===== src/rtl/mul_seq_if.sv =====
// Handshake bundle for mul_seq: operand side (in_*) and result side (out_*).
interface mul_seq_if #(
  parameter int unsigned WIDTH_A = 4,
  parameter int unsigned WIDTH_B = 4
);
  localparam int unsigned WIDTH_Y = WIDTH_A + WIDTH_B;

  logic               in_valid;
  logic               in_ready;
  logic [WIDTH_A-1:0] a;
  logic [WIDTH_B-1:0] b;
  logic               is_signed;
  logic               out_valid;
  logic               out_ready;
  logic [WIDTH_Y-1:0] y;
  logic               busy;

  modport master (
    output in_valid, a, b, is_signed, out_ready,
    input  in_ready, out_valid, y, busy
  );

  modport slave (
    input  in_valid, a, b, is_signed, out_ready,
    output in_ready, out_valid, y, busy
  );
endinterface


===== src/rtl/mul_seq.sv =====
// Sequential shift-add multiplier, one multiplier bit per clock, signed/unsigned per
// transaction via sign-magnitude: magnitudes are multiplied, sign applied at the end.
module mul_seq #(
  parameter int unsigned WIDTH_A = 4,
  parameter int unsigned WIDTH_B = 4
) (
  input logic     clk,
  input logic     rst,
  mul_seq_if.slave bus
);
  localparam int unsigned WIDTH_Y = WIDTH_A + WIDTH_B;
  localparam int unsigned CW      = $clog2(WIDTH_B + 1);

  typedef enum logic [1:0] {IDLE, BUSY, DONE} state_e;

  state_e             state_q;
  logic [WIDTH_Y-1:0] mcand_q;
  logic [WIDTH_B-1:0] mplier_q;
  logic [WIDTH_Y-1:0] acc_q;
  logic [WIDTH_Y-1:0] acc_d;
  logic [WIDTH_Y-1:0] y_q;
  logic [CW-1:0]      count_q;
  logic               neg_q;
  logic               out_valid_q;

  logic [WIDTH_A-1:0] mag_a;
  logic [WIDTH_B-1:0] mag_b;
  logic               neg_d;

  // Most-negative operands negate to themselves, which read as unsigned is 2^(W-1).
  always_comb begin
    mag_a = (bus.is_signed && bus.a[WIDTH_A-1]) ? -bus.a : bus.a;
    mag_b = (bus.is_signed && bus.b[WIDTH_B-1]) ? -bus.b : bus.b;
    neg_d = bus.is_signed && (bus.a[WIDTH_A-1] ^ bus.b[WIDTH_B-1]);
    acc_d = mplier_q[0] ? acc_q + mcand_q : acc_q;
  end

  always_ff @(posedge clk) begin
    if (rst) begin
      state_q     <= IDLE;
      mcand_q     <= '0;
      mplier_q    <= '0;
      acc_q       <= '0;
      y_q         <= '0;
      count_q     <= '0;
      neg_q       <= 1'b0;
      out_valid_q <= 1'b0;
    end else begin
      case (state_q)
        IDLE: begin
          if (bus.in_valid) begin
            mcand_q  <= WIDTH_Y'(mag_a);
            mplier_q <= mag_b;
            neg_q    <= neg_d;
            acc_q    <= '0;
            count_q  <= CW'(WIDTH_B);
            state_q  <= BUSY;
          end
        end
        BUSY: begin
          acc_q    <= acc_d;
          mcand_q  <= mcand_q << 1;
          mplier_q <= mplier_q >> 1;
          count_q  <= count_q - 1'b1;
          if (count_q == CW'(1)) begin
            y_q         <= neg_q ? -acc_d : acc_d;
            out_valid_q <= 1'b1;
            state_q     <= DONE;
          end
        end
        DONE: begin
          if (bus.out_ready) begin
            out_valid_q <= 1'b0;
            state_q     <= IDLE;
          end
        end
        default: state_q <= IDLE;
      endcase
    end
  end

  assign bus.in_ready  = (state_q == IDLE);
  assign bus.busy      = (state_q == BUSY);
  assign bus.out_valid = out_valid_q;
  assign bus.y         = y_q;
endmodule


===== src/flat_wrapper.sv =====
// flat-port wrapper written by rule: the top's interface ports become plain ports
module mul_seq_flat 
#(
  parameter int unsigned WIDTH_A = 4,
  parameter int unsigned WIDTH_B = 4
)
  (clk, rst, bus_in_valid, bus_a, bus_b, bus_is_signed, bus_out_ready, bus_in_ready, bus_out_valid, bus_y, bus_busy);
  mul_seq_if #(.WIDTH_A(WIDTH_A), .WIDTH_B(WIDTH_B)) bus_i ();
  input logic clk;
  input logic rst;
  input wire logic [$bits(bus_i.in_valid)-1:0] bus_in_valid;
  input wire logic [$bits(bus_i.a)-1:0] bus_a;
  input wire logic [$bits(bus_i.b)-1:0] bus_b;
  input wire logic [$bits(bus_i.is_signed)-1:0] bus_is_signed;
  input wire logic [$bits(bus_i.out_ready)-1:0] bus_out_ready;
  output wire logic [$bits(bus_i.in_ready)-1:0] bus_in_ready;
  output wire logic [$bits(bus_i.out_valid)-1:0] bus_out_valid;
  output wire logic [$bits(bus_i.y)-1:0] bus_y;
  output wire logic [$bits(bus_i.busy)-1:0] bus_busy;
  assign bus_i.in_valid = bus_in_valid;
  assign bus_i.a = bus_a;
  assign bus_i.b = bus_b;
  assign bus_i.is_signed = bus_is_signed;
  assign bus_i.out_ready = bus_out_ready;
  assign bus_in_ready = bus_i.in_ready;
  assign bus_out_valid = bus_i.out_valid;
  assign bus_y = bus_i.y;
  assign bus_busy = bus_i.busy;
  mul_seq #(.WIDTH_A(WIDTH_A), .WIDTH_B(WIDTH_B)) u_core (.clk(clk), .rst(rst), .bus(bus_i));
endmodule

===== config.mk =====
export PLATFORM = ihp-sg13g2
export DESIGN_NAME = mul_seq_flat
export DESIGN_NICKNAME = d
export VERILOG_FILES = /design/src/rtl/mul_seq_if.sv /design/src/rtl/mul_seq.sv /design/src/flat_wrapper.sv
export SDC_FILE = /design/constraint.sdc
export NUM_CORES = 1
export LEC_CHECK = 0
export BUFFER_PORTS_ARGS = -buffer_cell sg13g2_buf_2
export CAP_MARGIN = 10
export CELL_PAD_IN_SITES_DETAIL_PLACEMENT = 1
export CELL_PAD_IN_SITES_GLOBAL_PLACEMENT = 2
export CORE_ASPECT_RATIO = 1.75
export CORE_MARGIN = 25
export CORE_UTILIZATION = 35
export CTS_CLUSTER_DIAMETER = 30
export DETAILED_ROUTE_END_ITERATION = 12
export PLACE_DENSITY = 0.77
export SYNTH_ARGS = -nofsm -noshare
export SYNTH_HDL_FRONTEND = slang
export SYNTH_SLANG_ARGS = --single-unit

===== constraint.sdc =====
create_clock -name clk -period 2.3 [get_ports clk]
set_input_delay 0.23 -clock clk [delete_from_list [all_inputs] [get_ports clk]]
set_output_delay 0.23 -clock clk [all_outputs]
set_load 0.005 [all_outputs]

==> run_summary.xml, run 1 <==
<?xml version="1.0" encoding="UTF-8"?>
<metrics>
  <group name="outcome">
    <metric name="status" unit="">complete, no violations</metric>
  </group>
  <group name="yosys">
    <metric name="synth_cell_type_count" unit="">33</metric>
    <metric name="post_synth_main_area_contributors" unit="">sg13g2_dfrbpq_1 (37%), sg13g2_o21ai_1 (6.4%), sg13g2_nor2_1 (6.4%), sg13g2_nand2_1 (5.1%), sg13g2_a21oi_1 (5.1%)</metric>
    <metric name="yosys_warnings" unit="">1</metric>
    <metric name="ys_seq_elements" unit="">35</metric>
    <metric name="synth-xor-area-share" unit="%">5.29</metric>
    <metric name="synthesis.area" unit="um2">4660</metric>
    <metric name="synth_largest_type_area_fraction" unit="%">36.8</metric>
    <metric name="largest_family_of_logic_cells_by_synthesized_area" unit="">simple AND/OR/NAND/NOR gates</metric>
    <metric name="synthSimpleGateAreaFrac" unit="%">30.1</metric>
    <metric name="number_of_cells_produced_by_synthesis" unit="">340</metric>
    <metric name="yosys_most_used_dff" unit="">sg13g2_dfrbpq_1</metric>
    <metric name="post-synth-top-area-cell" unit="">sg13g2_dfrbpq_1</metric>
    <metric name="synth_compound_gate_area_share" unit="%">19.1</metric>
    <metric name="syn-mean-instance-area" unit="um2">13.7</metric>
    <metric name="synth-seq-area-share" unit="%">36.8</metric>
    <metric name="multiplexer_share_of_the_synthesized_area" unit="%">1.17</metric>
  </group>
  <group name="setup_path">
    <metric name="worst_r2r_path_depth" unit="">9</metric>
    <metric name="cp_arrival" unit="ps">2010</metric>
    <metric name="worst_r2r_endpoint" unit="">u_core.bus.y[7]$_SDFFE_PP0P_</metric>
    <metric name="critical_path.reg2reg.startpoint" unit="">u_core.acc_q[1]$_SDFFE_PP0P_</metric>
    <metric name="timing.critical_path.to_type" unit="">flop</metric>
    <metric name="criticalPathCategory" unit="">reg2reg</metric>
    <metric name="regToRegSetupSlack" unit="ps">340</metric>
    <metric name="critical_path_required" unit="ps">2360</metric>
    <metric name="critPathLaunchType" unit="">flop</metric>
    <metric name="worst-path-max-fanout" unit="">8</metric>
  </group>
  <group name="pwr">
    <metric name="leakage" unit="nW">465</metric>
    <metric name="ir_worst_vdd" unit="uV">3240</metric>
    <metric name="finalPower" unit="mW">1.47</metric>
    <metric name="clkPwrFrac" unit="%">32.2</metric>
    <metric name="power.sequential.fraction" unit="%">58.9</metric>
    <metric name="intPower" unit="mW">1.19</metric>
    <metric name="switching_share" unit="%">18.9</metric>
    <metric name="power_frac_comb" unit="%">8.9</metric>
    <metric name="power.switching" unit="mW">0.278</metric>
    <metric name="powerDensity" unit="nW/um2">279</metric>
  </group>
  <group name="cells_and_area">
    <metric name="flow.area_growth_from_synthesis" unit="%">13.0</metric>
    <metric name="fill_cells" unit="">988</metric>
    <metric name="final_layout_size_suffix_gt1_share" unit="%">8.76</metric>
    <metric name="post-route-cell-area" unit="um2">5270</metric>
    <metric name="finish.net_count" unit="">421</metric>
    <metric name="antenna_cells" unit="">0</metric>
  </group>
  <group name="clock_network">
    <metric name="cts.sink_count" unit="">35</metric>
    <metric name="holdBufCountCts" unit="">0</metric>
    <metric name="number_of_clock_buffers_inserted_by_tritoncts" unit="">9</metric>
    <metric name="cell_chosen_for_the_clock_root" unit="">sg13g2_buf_8</metric>
    <metric name="clk_path_buf_depth" unit="">2</metric>
    <metric name="number_of_setup_buffers_added_after_cts" unit="">0</metric>
    <metric name="insertion_delay" unit="ps">180</metric>
    <metric name="cts_tree" unit="">built</metric>
    <metric name="cts_resized" unit="">0</metric>
    <metric name="cts_htree_levels" unit="">3</metric>
    <metric name="clk_pin_slew_worst_paths" unit="ps">30</metric>
  </group>
  <group name="worst_hold_path">
    <metric name="min_from" unit="">bus_out_ready</metric>
    <metric name="min_delay_path_class" unit="">in2reg</metric>
    <metric name="hold-path-endpoint" unit="">u_core.bus.out_valid$_SDFFE_PP0P_</metric>
    <metric name="min_path_cells" unit="">2</metric>
  </group>
  <group name="floorplan">
    <metric name="fp.dieArea" unit="um2">27800</metric>
    <metric name="initial_utilization" unit="%">35.7</metric>
    <metric name="floorplan.rows" unit="">40</metric>
    <metric name="taps" unit="">0</metric>
    <metric name="core_region_area" unit="um2">13100</metric>
    <metric name="dieWidth" unit="um">137</metric>
    <metric name="num_io_pins" unit="">24</metric>
    <metric name="dieHeight" unit="um">203</metric>
  </group>
  <group name="placed_design">
    <metric name="dp.final_hpwl" unit="mm">8.37</metric>
    <metric name="place_congestion" unit="">0.484</metric>
    <metric name="post_dp_cell_area" unit="um2">5030</metric>
    <metric name="buffer_ports.inserted" unit="">23</metric>
  </group>
  <group name="global_routing">
    <metric name="largest_net_degree_at_the_start_of_global_routing" unit="">9</metric>
    <metric name="initial_antenna_violation_count" unit="">0</metric>
    <metric name="grt.total_usage" unit="%">5.24</metric>
    <metric name="grt_first_pass_wirelength" unit="mm">16.3</metric>
    <metric name="vias_in_the_first_global_route" unit="">2409</metric>
    <metric name="globalRouteOverflowTotal" unit="">0</metric>
  </group>
  <group name="sta">
    <metric name="holdWs" unit="ps">211</metric>
    <metric name="setup_viol" unit="">0</metric>
    <metric name="fin_crit" unit="ps">1960</metric>
    <metric name="min_period_over_period" unit="%">85.1</metric>
    <metric name="clock.fmax" unit="MHz">511</metric>
    <metric name="setup_total_negative_slack" unit="ps">0</metric>
    <metric name="final_report_hold_violation_count" unit="">0</metric>
    <metric name="unrepaired_setup_endpoints_after_global_routing" unit="">false</metric>
    <metric name="drv_fanout" unit="">0</metric>
    <metric name="worst_clock_skew" unit="ps">3.22</metric>
    <metric name="worst_pin_slew" unit="ps">416</metric>
    <metric name="report.final.slew_viol_count" unit="">0</metric>
    <metric name="slew_headroom" unit="%">83.4</metric>
  </group>
  <group name="detailed_routing">
    <metric name="ant_nets" unit="">0</metric>
    <metric name="drt_pass_1_iters" unit="">4</metric>
    <metric name="routed_wire_length_per_instance" unit="um">25.1</metric>
    <metric name="drt_wl_total" unit="mm">10.3</metric>
    <metric name="drt_drc_violations_left" unit="">0</metric>
    <metric name="initialDrtViolationCount" unit="">133</metric>
    <metric name="routed_via_density" unit="">5.91</metric>
    <metric name="via_count_of_the_routed_design" unit="">2428</metric>
  </group>
  <group name="run">
    <metric name="cap_viol_max_count" unit="">0</metric>
  </group>
</metrics>
-- power by group through the flow --
stage / Combinational [mW] / Sequential, mW / Clock (mW)
floorplan: 0.0976 / 0.867 / 0
finish: 0.131 / 0.866 / 0.474
detailed placement: 0.131 / 0.873 / 0
CTS: 0.132 / 0.866 / 0.489
global route: 0.150 / 0.867 / 0.517
global placement: 0.131 / 0.872 / 0
-- kinds of logic after synthesis --
kind of cell,count (synthesis)
XOR/XNOR,17
flip-flops,35
AO/OA/AOI/OAI,88
other,1
AND/OR/NAND/NOR,158
multiplexers,3
buffers and inverters,38
-- flip-flops by register name (all words and copies together) (netlist names) --
| register | flops |
|---|---|
| u_core.acc_q | 8 |
| u_core.neg_q | 1 |
| u_core.bus.out_valid | 1 |
| u_core.state_q | 2 |
| u_core.mplier_q | 4 |
| u_core.mcand_q | 8 |
| u_core.bus.y | 8 |
| u_core.count_q | 3 |
-- routing by layer --
layer	vias to the layer above	global-route usage [%]	wire length [um]
Metal2	1080	16.0	6700
Metal1	1315	-	-
Metal4	0	0	135
Metal3	33	6.18	3480
Metal5	-	0	0
-- per-stage QoR --
| stage | utilization (%) | std cells | setup slack, ps |
|---|---|---|---|
| after CTS | 40.3 | 411 | 337 |
| after detailed placement | 38.5 | 397 | 340 |
| after floorplan | - | 374 | 652 |
| final | 40.3 | 411 | 342 |
| after global routing | 40.3 | 411 | 162 |
| after global placement | 38.5 | 397 | 384 |
-- cell type report --
| class | count | area, um2 | share of cell area [%] |
|---|---|---|---|
| Tie cell | 35 | 254 | 4.82 |
| Clock inverter | 5 | 27.2 | 0.516 |
| Sequential cell | 35 | 1710 | 32.5 |
| Multi-Input combinational cell | 266 | 2600 | 49.3 |
| Inverter | 13 | 70.8 | 1.34 |
| Clock buffer | 9 | 212 | 4.03 |
| Timing Repair Buffer | 48 | 392 | 7.44 |
-- how the worst max path moves through the flow --
stage / from / to / depth (start not counted)
floorplan: u_core.mcand_q[0]$_SDFFE_PP0P_ / u_core.bus.y[7]$_SDFFE_PP0P_ / 10
global placement: u_core.mcand_q[1]$_SDFFE_PP0P_ / u_core.bus.y[7]$_SDFFE_PP0P_ / 10
detailed placement: u_core.mcand_q[1]$_SDFFE_PP0P_ / u_core.bus.y[7]$_SDFFE_PP0P_ / 10
CTS: u_core.mcand_q[1]$_SDFFE_PP0P_ / u_core.bus.y[7]$_SDFFE_PP0P_ / 10
global route: u_core.mcand_q[1]$_SDFFE_PP0P_ / u_core.bus.y[7]$_SDFFE_PP0P_ / 10
finish: u_core.acc_q[1]$_SDFFE_PP0P_ / u_core.bus.y[7]$_SDFFE_PP0P_ / 9
-- cell usage in the layout, fill, tap and decap left out, drive strengths merged --
master  Yosys  routed
a21o        5       5
a21oi      26      26
a221oi      9       9
a22oi      15      15
and2       16      16
and3        1       1
and4        1       1
buf        25      57
dfrbpq     35      35
inv        13      18
mux2        3       3
nand2      33      33
nand2b      8       8
nand3      10      10
nand3b      8       8
nand4       3       3
nor2       41      41
nor2b       6       6
nor3       10      10
nor4        6       6
o21ai      33      33
or2         9       9
or3         2       2
or4         4       4
tiehi       1      35
xnor2      14      14
xor2        3       3
-- cells in the mapped netlist, types with 2 or more instances --
cell type	count
sg13g2_or2_1	9
sg13g2_or3_1	2
sg13g2_buf_2	4
sg13g2_a22oi_1	15
sg13g2_nor2b_1	6
sg13g2_a21o_1	5
sg13g2_nand4_1	3
sg13g2_xnor2_1	14
sg13g2_nand3b_1	8
sg13g2_nor4_1	4
sg13g2_dfrbpq_1	35
sg13g2_buf_4	4
sg13g2_inv_1	13
sg13g2_nor4_2	2
sg13g2_nand3_1	10
sg13g2_nand2_1	33
sg13g2_o21ai_1	33
sg13g2_nand2b_1	8
sg13g2_and2_1	16
sg13g2_nor2_1	41
sg13g2_mux2_1	3
sg13g2_a221oi_1	9
sg13g2_nor3_1	10
sg13g2_buf_1	15
sg13g2_or4_1	3
sg13g2_xor2_1	3
sg13g2_a21oi_1	26
-- critical path, cell delays in order, from the launching register on --
cell             delay, ps
sg13g2_dfrbpq_1        240
sg13g2_or2_1           140
sg13g2_a221oi_1        360
sg13g2_o21ai_1         120
sg13g2_a221oi_1        330
sg13g2_or4_1           210
sg13g2_a21o_1          110
sg13g2_nand4_1         130
sg13g2_mux2_1          170
sg13g2_o21ai_1          40
Note: power is estimated with default switching activity, not from simulation.
==> run 2, diff against run 1 <==
CORE_UTILIZATION = 39   (was 35)
PLACE_DENSITY = 0.84   (was 0.77)
==> run_summary.xml, run 2 (synthesized netlist as in run 1, its figures left out) <==
<?xml version="1.0" encoding="UTF-8"?>
<metrics>
  <group name="setup_path">
    <metric name="critical_path.cell_chain" unit="">buf_1, a22oi_1, nor2_1, mux2_1, a221oi_1, o21ai_1, nor4_2, nand4_1, mux2_1, o21ai_1</metric>
    <metric name="timing.critical_path.to_type" unit="">flop</metric>
    <metric name="cp_slowest_stage_delay" unit="ps">280</metric>
    <metric name="worst_r2r_endpoint" unit="">u_core.bus.y[7]$_SDFFE_PP0P_</metric>
    <metric name="worst_r2r_path_depth" unit="">10</metric>
    <metric name="slowest_stage" unit="">sg13g2_a221oi_1</metric>
    <metric name="worst-path-max-fanout" unit="">8</metric>
    <metric name="critical_path.reg2reg.startpoint" unit="">u_core.mcand_q[1]$_SDFFE_PP0P_</metric>
    <metric name="criticalPathCategory" unit="">reg2reg</metric>
    <metric name="cp_arrival" unit="ps">2050</metric>
    <metric name="regToRegSetupSlack" unit="ps">310</metric>
    <metric name="critical_path_required" unit="ps">2360</metric>
    <metric name="critPathLaunchType" unit="">flop</metric>
  </group>
  <group name="placed_design">
    <metric name="post_dp_cell_area" unit="um2">5030</metric>
    <metric name="dp.final_hpwl" unit="mm">8.34</metric>
    <metric name="dp_cells" unit="">397</metric>
    <metric name="buffer_ports.inserted" unit="">23</metric>
    <metric name="place_congestion" unit="">0.482</metric>
  </group>
  <group name="run">
    <metric name="cap_viol_max_count" unit="">0</metric>
  </group>
  <group name="floorplan">
    <metric name="num_io_pins" unit="">24</metric>
    <metric name="dieWidth" unit="um">133</metric>
    <metric name="core_region_area" unit="um2">11500</metric>
    <metric name="taps" unit="">0</metric>
    <metric name="floorplan.rows" unit="">37</metric>
    <metric name="dieHeight" unit="um">195</metric>
    <metric name="initial_utilization" unit="%">40.6</metric>
    <metric name="fp.dieArea" unit="um2">25800</metric>
  </group>
  <group name="cells_and_area">
    <metric name="antenna_cells" unit="">0</metric>
    <metric name="layout_commonest_cell" unit="">sg13g2_nor2_1</metric>
    <metric name="finish.net_count" unit="">421</metric>
    <metric name="layout.cells.most_common_list" unit="">sg13g2_nor2_1 (41), sg13g2_dfrbpq_1 (35), sg13g2_tiehi (35), sg13g2_nand2_1 (33), sg13g2_o21ai_1 (33)</metric>
    <metric name="fin_cells" unit="">411</metric>
    <metric name="seqCellArea" unit="um2">1710</metric>
    <metric name="fill_cells" unit="">882</metric>
    <metric name="final_layout_size_suffix_gt1_share" unit="%">8.76</metric>
    <metric name="flow.area_growth_from_synthesis" unit="%">13.0</metric>
    <metric name="post-route-cell-area" unit="um2">5270</metric>
    <metric name="multi_input_comb_area" unit="um2">2600</metric>
  </group>
  <group name="sta">
    <metric name="report.final.slew_viol_count" unit="">0</metric>
    <metric name="clock.fmax" unit="MHz">502</metric>
    <metric name="worst_pin_slew" unit="ps">427</metric>
    <metric name="worst_clock_skew" unit="ps">3.21</metric>
    <metric name="setup_total_negative_slack" unit="ps">0</metric>
    <metric name="min_period_over_period" unit="%">86.6</metric>
    <metric name="setup_viol" unit="">0</metric>
    <metric name="final_report_hold_violation_count" unit="">0</metric>
    <metric name="unrepaired_setup_endpoints_after_global_routing" unit="">false</metric>
    <metric name="fin_crit" unit="ps">1990</metric>
    <metric name="slew_headroom" unit="%">83.0</metric>
    <metric name="drv_fanout" unit="">0</metric>
  </group>
  <group name="pwr">
    <metric name="power.sequential.fraction" unit="%">58.5</metric>
    <metric name="ir_worst_vdd" unit="uV">12100</metric>
    <metric name="power.switching" unit="mW">0.287</metric>
    <metric name="intPower" unit="mW">1.19</metric>
    <metric name="power_frac_comb" unit="%">9.1</metric>
    <metric name="powerDensity" unit="nW/um2">281</metric>
    <metric name="leakage" unit="nW">364</metric>
    <metric name="switching_share" unit="%">19.4</metric>
    <metric name="clkPwrFrac" unit="%">32.4</metric>
  </group>
  <group name="global_routing">
    <metric name="grt_first_pass_wirelength" unit="mm">16.5</metric>
    <metric name="globalRouteOverflowTotal" unit="">0</metric>
    <metric name="vias_in_the_first_global_route" unit="">2403</metric>
    <metric name="largest_net_degree_at_the_start_of_global_routing" unit="">9</metric>
    <metric name="initial_antenna_violation_count" unit="">0</metric>
    <metric name="grt.total_usage" unit="%">5.71</metric>
  </group>
  <group name="detailed_routing">
    <metric name="routed_wire_length_per_instance" unit="um">25.1</metric>
    <metric name="drt_wl_total" unit="mm">10.3</metric>
    <metric name="drt_pass_1_iters" unit="">4</metric>
    <metric name="routed_via_density" unit="">6.01</metric>
    <metric name="via_count_of_the_routed_design" unit="">2472</metric>
    <metric name="drt_drc_violations_left" unit="">0</metric>
    <metric name="ant_nets" unit="">0</metric>
    <metric name="initialDrtViolationCount" unit="">124</metric>
  </group>
  <group name="clock_network">
    <metric name="cell_chosen_for_the_clock_root" unit="">sg13g2_buf_8</metric>
    <metric name="number_of_setup_buffers_added_after_cts" unit="">0</metric>
    <metric name="cts.sink_count" unit="">35</metric>
    <metric name="holdBufCountCts" unit="">0</metric>
    <metric name="clk_path_buf_depth" unit="">2</metric>
    <metric name="cts_resized" unit="">0</metric>
    <metric name="cts_htree_levels" unit="">3</metric>
    <metric name="cts_tree" unit="">built</metric>
    <metric name="number_of_clock_buffers_inserted_by_tritoncts" unit="">9</metric>
    <metric name="insertion_delay" unit="ps">180</metric>
    <metric name="clk_pin_slew_worst_paths" unit="ps">30</metric>
  </group>
  <group name="outcome">
    <metric name="status" unit="">complete, no violations</metric>
  </group>
  <group name="worst_hold_path">
    <metric name="min_from" unit="">bus_out_ready</metric>
    <metric name="min_path_cells" unit="">2</metric>
    <metric name="min_delay_path_class" unit="">in2reg</metric>
    <metric name="hold-path-endpoint" unit="">u_core.bus.out_valid$_SDFFE_PP0P_</metric>
  </group>
</metrics>
run 2: cell counts in the layout (fill, tap and decap cells not counted):
Identical to the previous run, type by type.
run 2: worst max-delay path by stage:
stage | startpoint | to | slack (ps) | cells past startpoint
6_report | u_core.mcand_q[1]$_SDFFE_PP0P_ | u_core.bus.y[7]$_SDFFE_PP0P_ | 310 | 10
5_1_grt | u_core.mcand_q[1]$_SDFFE_PP0P_ | u_core.bus.y[7]$_SDFFE_PP0P_ | 70 | 10
4_1_cts | u_core.mcand_q[1]$_SDFFE_PP0P_ | u_core.bus.y[7]$_SDFFE_PP0P_ | 270 | 10
3_5_place_dp | u_core.mcand_q[1]$_SDFFE_PP0P_ | u_core.bus.y[7]$_SDFFE_PP0P_ | 280 | 10
3_3_place_gp | u_core.acc_q[2]$_SDFFE_PP0P_ | u_core.bus.y[7]$_SDFFE_PP0P_ | 350 | 10
2_1_floorplan | u_core.mcand_q[0]$_SDFFE_PP0P_ | u_core.bus.y[7]$_SDFFE_PP0P_ | 650 | 10
run 2: layout make-up:
type,count,share of cell area (%)
multi-input cells,266,49.3
repair buffers,48,7.44
tie cells,35,4.82
flip-flops and latches,35,32.5
clock inverters,5,0.516
inverters,13,1.34
clock buffers,9,4.03
run 2: critical path: cells and delay by family, from the launching register on:
family / cells / cell delay, ps
mux: 2 / 350
buf+inv: 1 / 180
simple gates: 3 / 480
flops: 1 / 220
compound gates: 4 / 650
run 2: layer usage:
layer   share of wire (%)  vias up  wire [um]  track usage, %
Metal5                  0        -          0               0
Metal3                 34       51       3490            6.81
Metal2                 63     1102       6510            17.1
Metal1                  -     1319          -               -
Metal4                3.0        0        311               0
run 2: power by group through the flow:
stage / clock network (mW) / logic, mW / registers (mW)
final: 0.479 / 0.135 / 0.864
after global routing: 0.515 / 0.153 / 0.866
after CTS: 0.489 / 0.135 / 0.864
after detailed placement: 0 / 0.135 / 0.872
after global placement: 0 / 0.131 / 0.871
after floorplan: 0 / 0.0976 / 0.867
run 2: through the flow:
step	util, %	worst slack, ps	total power [mW]	hold WS [ps]
floorplan	-	652	0.964	279
global placement	43.8	346	1.00	292
detailed placement	43.8	284	1.01	297
CTS	45.9	274	1.49	193
global route	45.9	72.4	1.53	184
finish	45.9	307	1.48	206
==> run 3, diff against run 2 <==
PLACE_DENSITY = 0.88   (was 0.84)
==> run_summary.xml, run 3 (synthesized netlist as in run 1, its figures left out) <==
<?xml version="1.0" encoding="UTF-8"?>
<metrics>
  <group name="floorplan">
    <metric name="fp.dieArea" unit="um2">25800</metric>
    <metric name="dieWidth" unit="um">133</metric>
    <metric name="taps" unit="">0</metric>
    <metric name="core_region_area" unit="um2">11500</metric>
    <metric name="initial_utilization" unit="%">40.6</metric>
    <metric name="floorplan.rows" unit="">37</metric>
    <metric name="dieHeight" unit="um">195</metric>
    <metric name="num_io_pins" unit="">24</metric>
  </group>
  <group name="sta">
    <metric name="setup_total_negative_slack" unit="ps">0</metric>
    <metric name="min_period_over_period" unit="%">86.5</metric>
    <metric name="unrepaired_setup_endpoints_after_global_routing" unit="">false</metric>
    <metric name="drv_fanout" unit="">0</metric>
    <metric name="setup_viol" unit="">0</metric>
    <metric name="report.final.slew_viol_count" unit="">0</metric>
    <metric name="slew_headroom" unit="%">82.5</metric>
    <metric name="fin_crit" unit="ps">1990</metric>
    <metric name="clock.fmax" unit="MHz">503</metric>
    <metric name="worst_clock_skew" unit="ps">4.27</metric>
    <metric name="worst_pin_slew" unit="ps">439</metric>
    <metric name="final_report_hold_violation_count" unit="">0</metric>
  </group>
  <group name="clock_network">
    <metric name="cts_htree_levels" unit="">3</metric>
    <metric name="number_of_setup_buffers_added_after_cts" unit="">0</metric>
    <metric name="cts_resized" unit="">0</metric>
    <metric name="number_of_clock_buffers_inserted_by_tritoncts" unit="">9</metric>
    <metric name="clk_pin_slew_worst_paths" unit="ps">30</metric>
    <metric name="cts.sink_count" unit="">35</metric>
    <metric name="cts_tree" unit="">built</metric>
    <metric name="insertion_delay" unit="ps">180</metric>
    <metric name="cell_chosen_for_the_clock_root" unit="">sg13g2_buf_8</metric>
    <metric name="clk_path_buf_depth" unit="">2</metric>
    <metric name="holdBufCountCts" unit="">0</metric>
  </group>
  <group name="setup_path">
    <metric name="critical_path.reg2reg.startpoint" unit="">u_core.acc_q[1]$_SDFFE_PP0P_</metric>
    <metric name="cp_arrival" unit="ps">2050</metric>
    <metric name="critPathLaunchType" unit="">flop</metric>
    <metric name="critical_path_required" unit="ps">2360</metric>
    <metric name="worst_r2r_path_depth" unit="">9</metric>
    <metric name="timing.critical_path.to_type" unit="">flop</metric>
    <metric name="worst_r2r_endpoint" unit="">u_core.bus.y[7]$_SDFFE_PP0P_</metric>
    <metric name="setup.worst_path.start" unit="">u_core.acc_q[1]$_SDFFE_PP0P_</metric>
    <metric name="regToRegSetupSlack" unit="ps">310</metric>
    <metric name="criticalPathCategory" unit="">reg2reg</metric>
    <metric name="worst-path-max-fanout" unit="">8</metric>
    <metric name="critical_path.cell_chain" unit="">or2_1, a221oi_1, o21ai_1, a221oi_1, or4_1, a21o_1, nand4_1, mux2_1, o21ai_1</metric>
    <metric name="cp_slowest_stage_delay" unit="ps">370</metric>
    <metric name="slowest_stage" unit="">sg13g2_a221oi_1</metric>
  </group>
  <group name="detailed_routing">
    <metric name="drt_wl_total" unit="mm">10.4</metric>
    <metric name="ant_nets" unit="">0</metric>
    <metric name="drt_pass_1_iters" unit="">4</metric>
    <metric name="initialDrtViolationCount" unit="">129</metric>
    <metric name="routed_via_density" unit="">5.98</metric>
    <metric name="routed_wire_length_per_instance" unit="um">25.1</metric>
    <metric name="drt_drc_violations_left" unit="">0</metric>
    <metric name="via_count_of_the_routed_design" unit="">2469</metric>
  </group>
  <group name="worst_hold_path">
    <metric name="min_from" unit="">bus_out_ready</metric>
    <metric name="min_delay_path_class" unit="">in2reg</metric>
    <metric name="hold-path-endpoint" unit="">u_core.bus.out_valid$_SDFFE_PP0P_</metric>
    <metric name="min_path_cells" unit="">2</metric>
  </group>
  <group name="cells_and_area">
    <metric name="finish.net_count" unit="">423</metric>
    <metric name="layout_commonest_cell" unit="">sg13g2_nor2_1</metric>
    <metric name="antenna_cells" unit="">0</metric>
    <metric name="post-route-cell-area" unit="um2">5290</metric>
    <metric name="layout.cells.most_common_list" unit="">sg13g2_nor2_1 (41), sg13g2_dfrbpq_1 (35), sg13g2_tiehi (35), sg13g2_nand2_1 (33), sg13g2_o21ai_1 (33)</metric>
    <metric name="final_layout_size_suffix_gt1_share" unit="%">8.72</metric>
    <metric name="multi_input_comb_area" unit="um2">2600</metric>
    <metric name="seqCellArea" unit="um2">1710</metric>
    <metric name="flow.area_growth_from_synthesis" unit="%">13.3</metric>
    <metric name="fill_cells" unit="">856</metric>
  </group>
  <group name="placed_design">
    <metric name="place_congestion" unit="">0.478</metric>
    <metric name="dp.final_hpwl" unit="mm">8.51</metric>
    <metric name="buffer_ports.inserted" unit="">23</metric>
    <metric name="post_dp_cell_area" unit="um2">5050</metric>
  </group>
  <group name="outcome">
    <metric name="status" unit="">complete, no violations</metric>
  </group>
  <group name="pwr">
    <metric name="leakage" unit="nW">367</metric>
    <metric name="ir_worst_vdd" unit="uV">2430</metric>
    <metric name="powerDensity" unit="nW/um2">278</metric>
  </group>
  <group name="run">
    <metric name="cap_viol_max_count" unit="">0</metric>
  </group>
  <group name="global_routing">
    <metric name="grt.total_usage" unit="%">5.65</metric>
    <metric name="globalRouteOverflowTotal" unit="">0</metric>
    <metric name="largest_net_degree_at_the_start_of_global_routing" unit="">9</metric>
    <metric name="initial_antenna_violation_count" unit="">0</metric>
    <metric name="grt_first_pass_wirelength" unit="mm">16.1</metric>
    <metric name="vias_in_the_first_global_route" unit="">2405</metric>
  </group>
</metrics>
run 3: changes by cell type in the layout (fill, tap and decap cells not counted):
cell          delta
sg13g2_buf_1     +2
run 3: per-stage QoR:
step	power (mW)	cells	utilization [%]	hold slack [ps]	setup WS [ps]
after CTS	1.49	413	46.0	193	313
after global placement	1.00	399	44.0	289	389
final	1.47	413	46.0	203	311
after detailed placement	1.01	399	44.0	296	310
after floorplan	0.964	374	-	279	652
after global routing	1.53	413	46.0	189	131
run 3: layer usage:
metal,up-vias,track usage [%],share of wire [%],routed length (um)
Metal5,-,0,0,0
Metal4,0,0.417,5.3,551
Metal3,48,6.40,33,3400
Metal2,1102,17.0,62,6420
Metal1,1319,-,-,-
run 3: final cells by class:
cell class	instances	area share, %
repair buffers	50	7.69
tie cells	35	4.81
clock buffers	9	4.02
inverters	13	1.34
clock inverters	5	0.515
flip-flops and latches	35	32.4
multi-input cells	266	49.2
run 3: report_power, final:
group	internal (mW)	switching, mW
registers	0.852	0.0119
clock network	0.293	0.180
logic	0.0473	0.0867
run 3: worst max-delay path: cells and delay by family, from the launching register on:
family / cells / cell delay (ps)
simple gates: 3 / 480
compound gates: 5 / 990
flops: 1 / 230
mux: 1 / 170
run 3: how the worst max path moves through the flow:
stage / to / slack [ps] / depth (start not counted)
finish: u_core.bus.y[7]$_SDFFE_PP0P_ / 310 / 9
global route: u_core.bus.y[7]$_SDFFE_PP0P_ / 130 / 10
CTS: u_core.bus.y[7]$_SDFFE_PP0P_ / 310 / 10
detailed placement: u_core.bus.y[7]$_SDFFE_PP0P_ / 310 / 10
global placement: u_core.bus.y[7]$_SDFFE_PP0P_ / 390 / 10
floorplan: u_core.bus.y[7]$_SDFFE_PP0P_ / 650 / 10
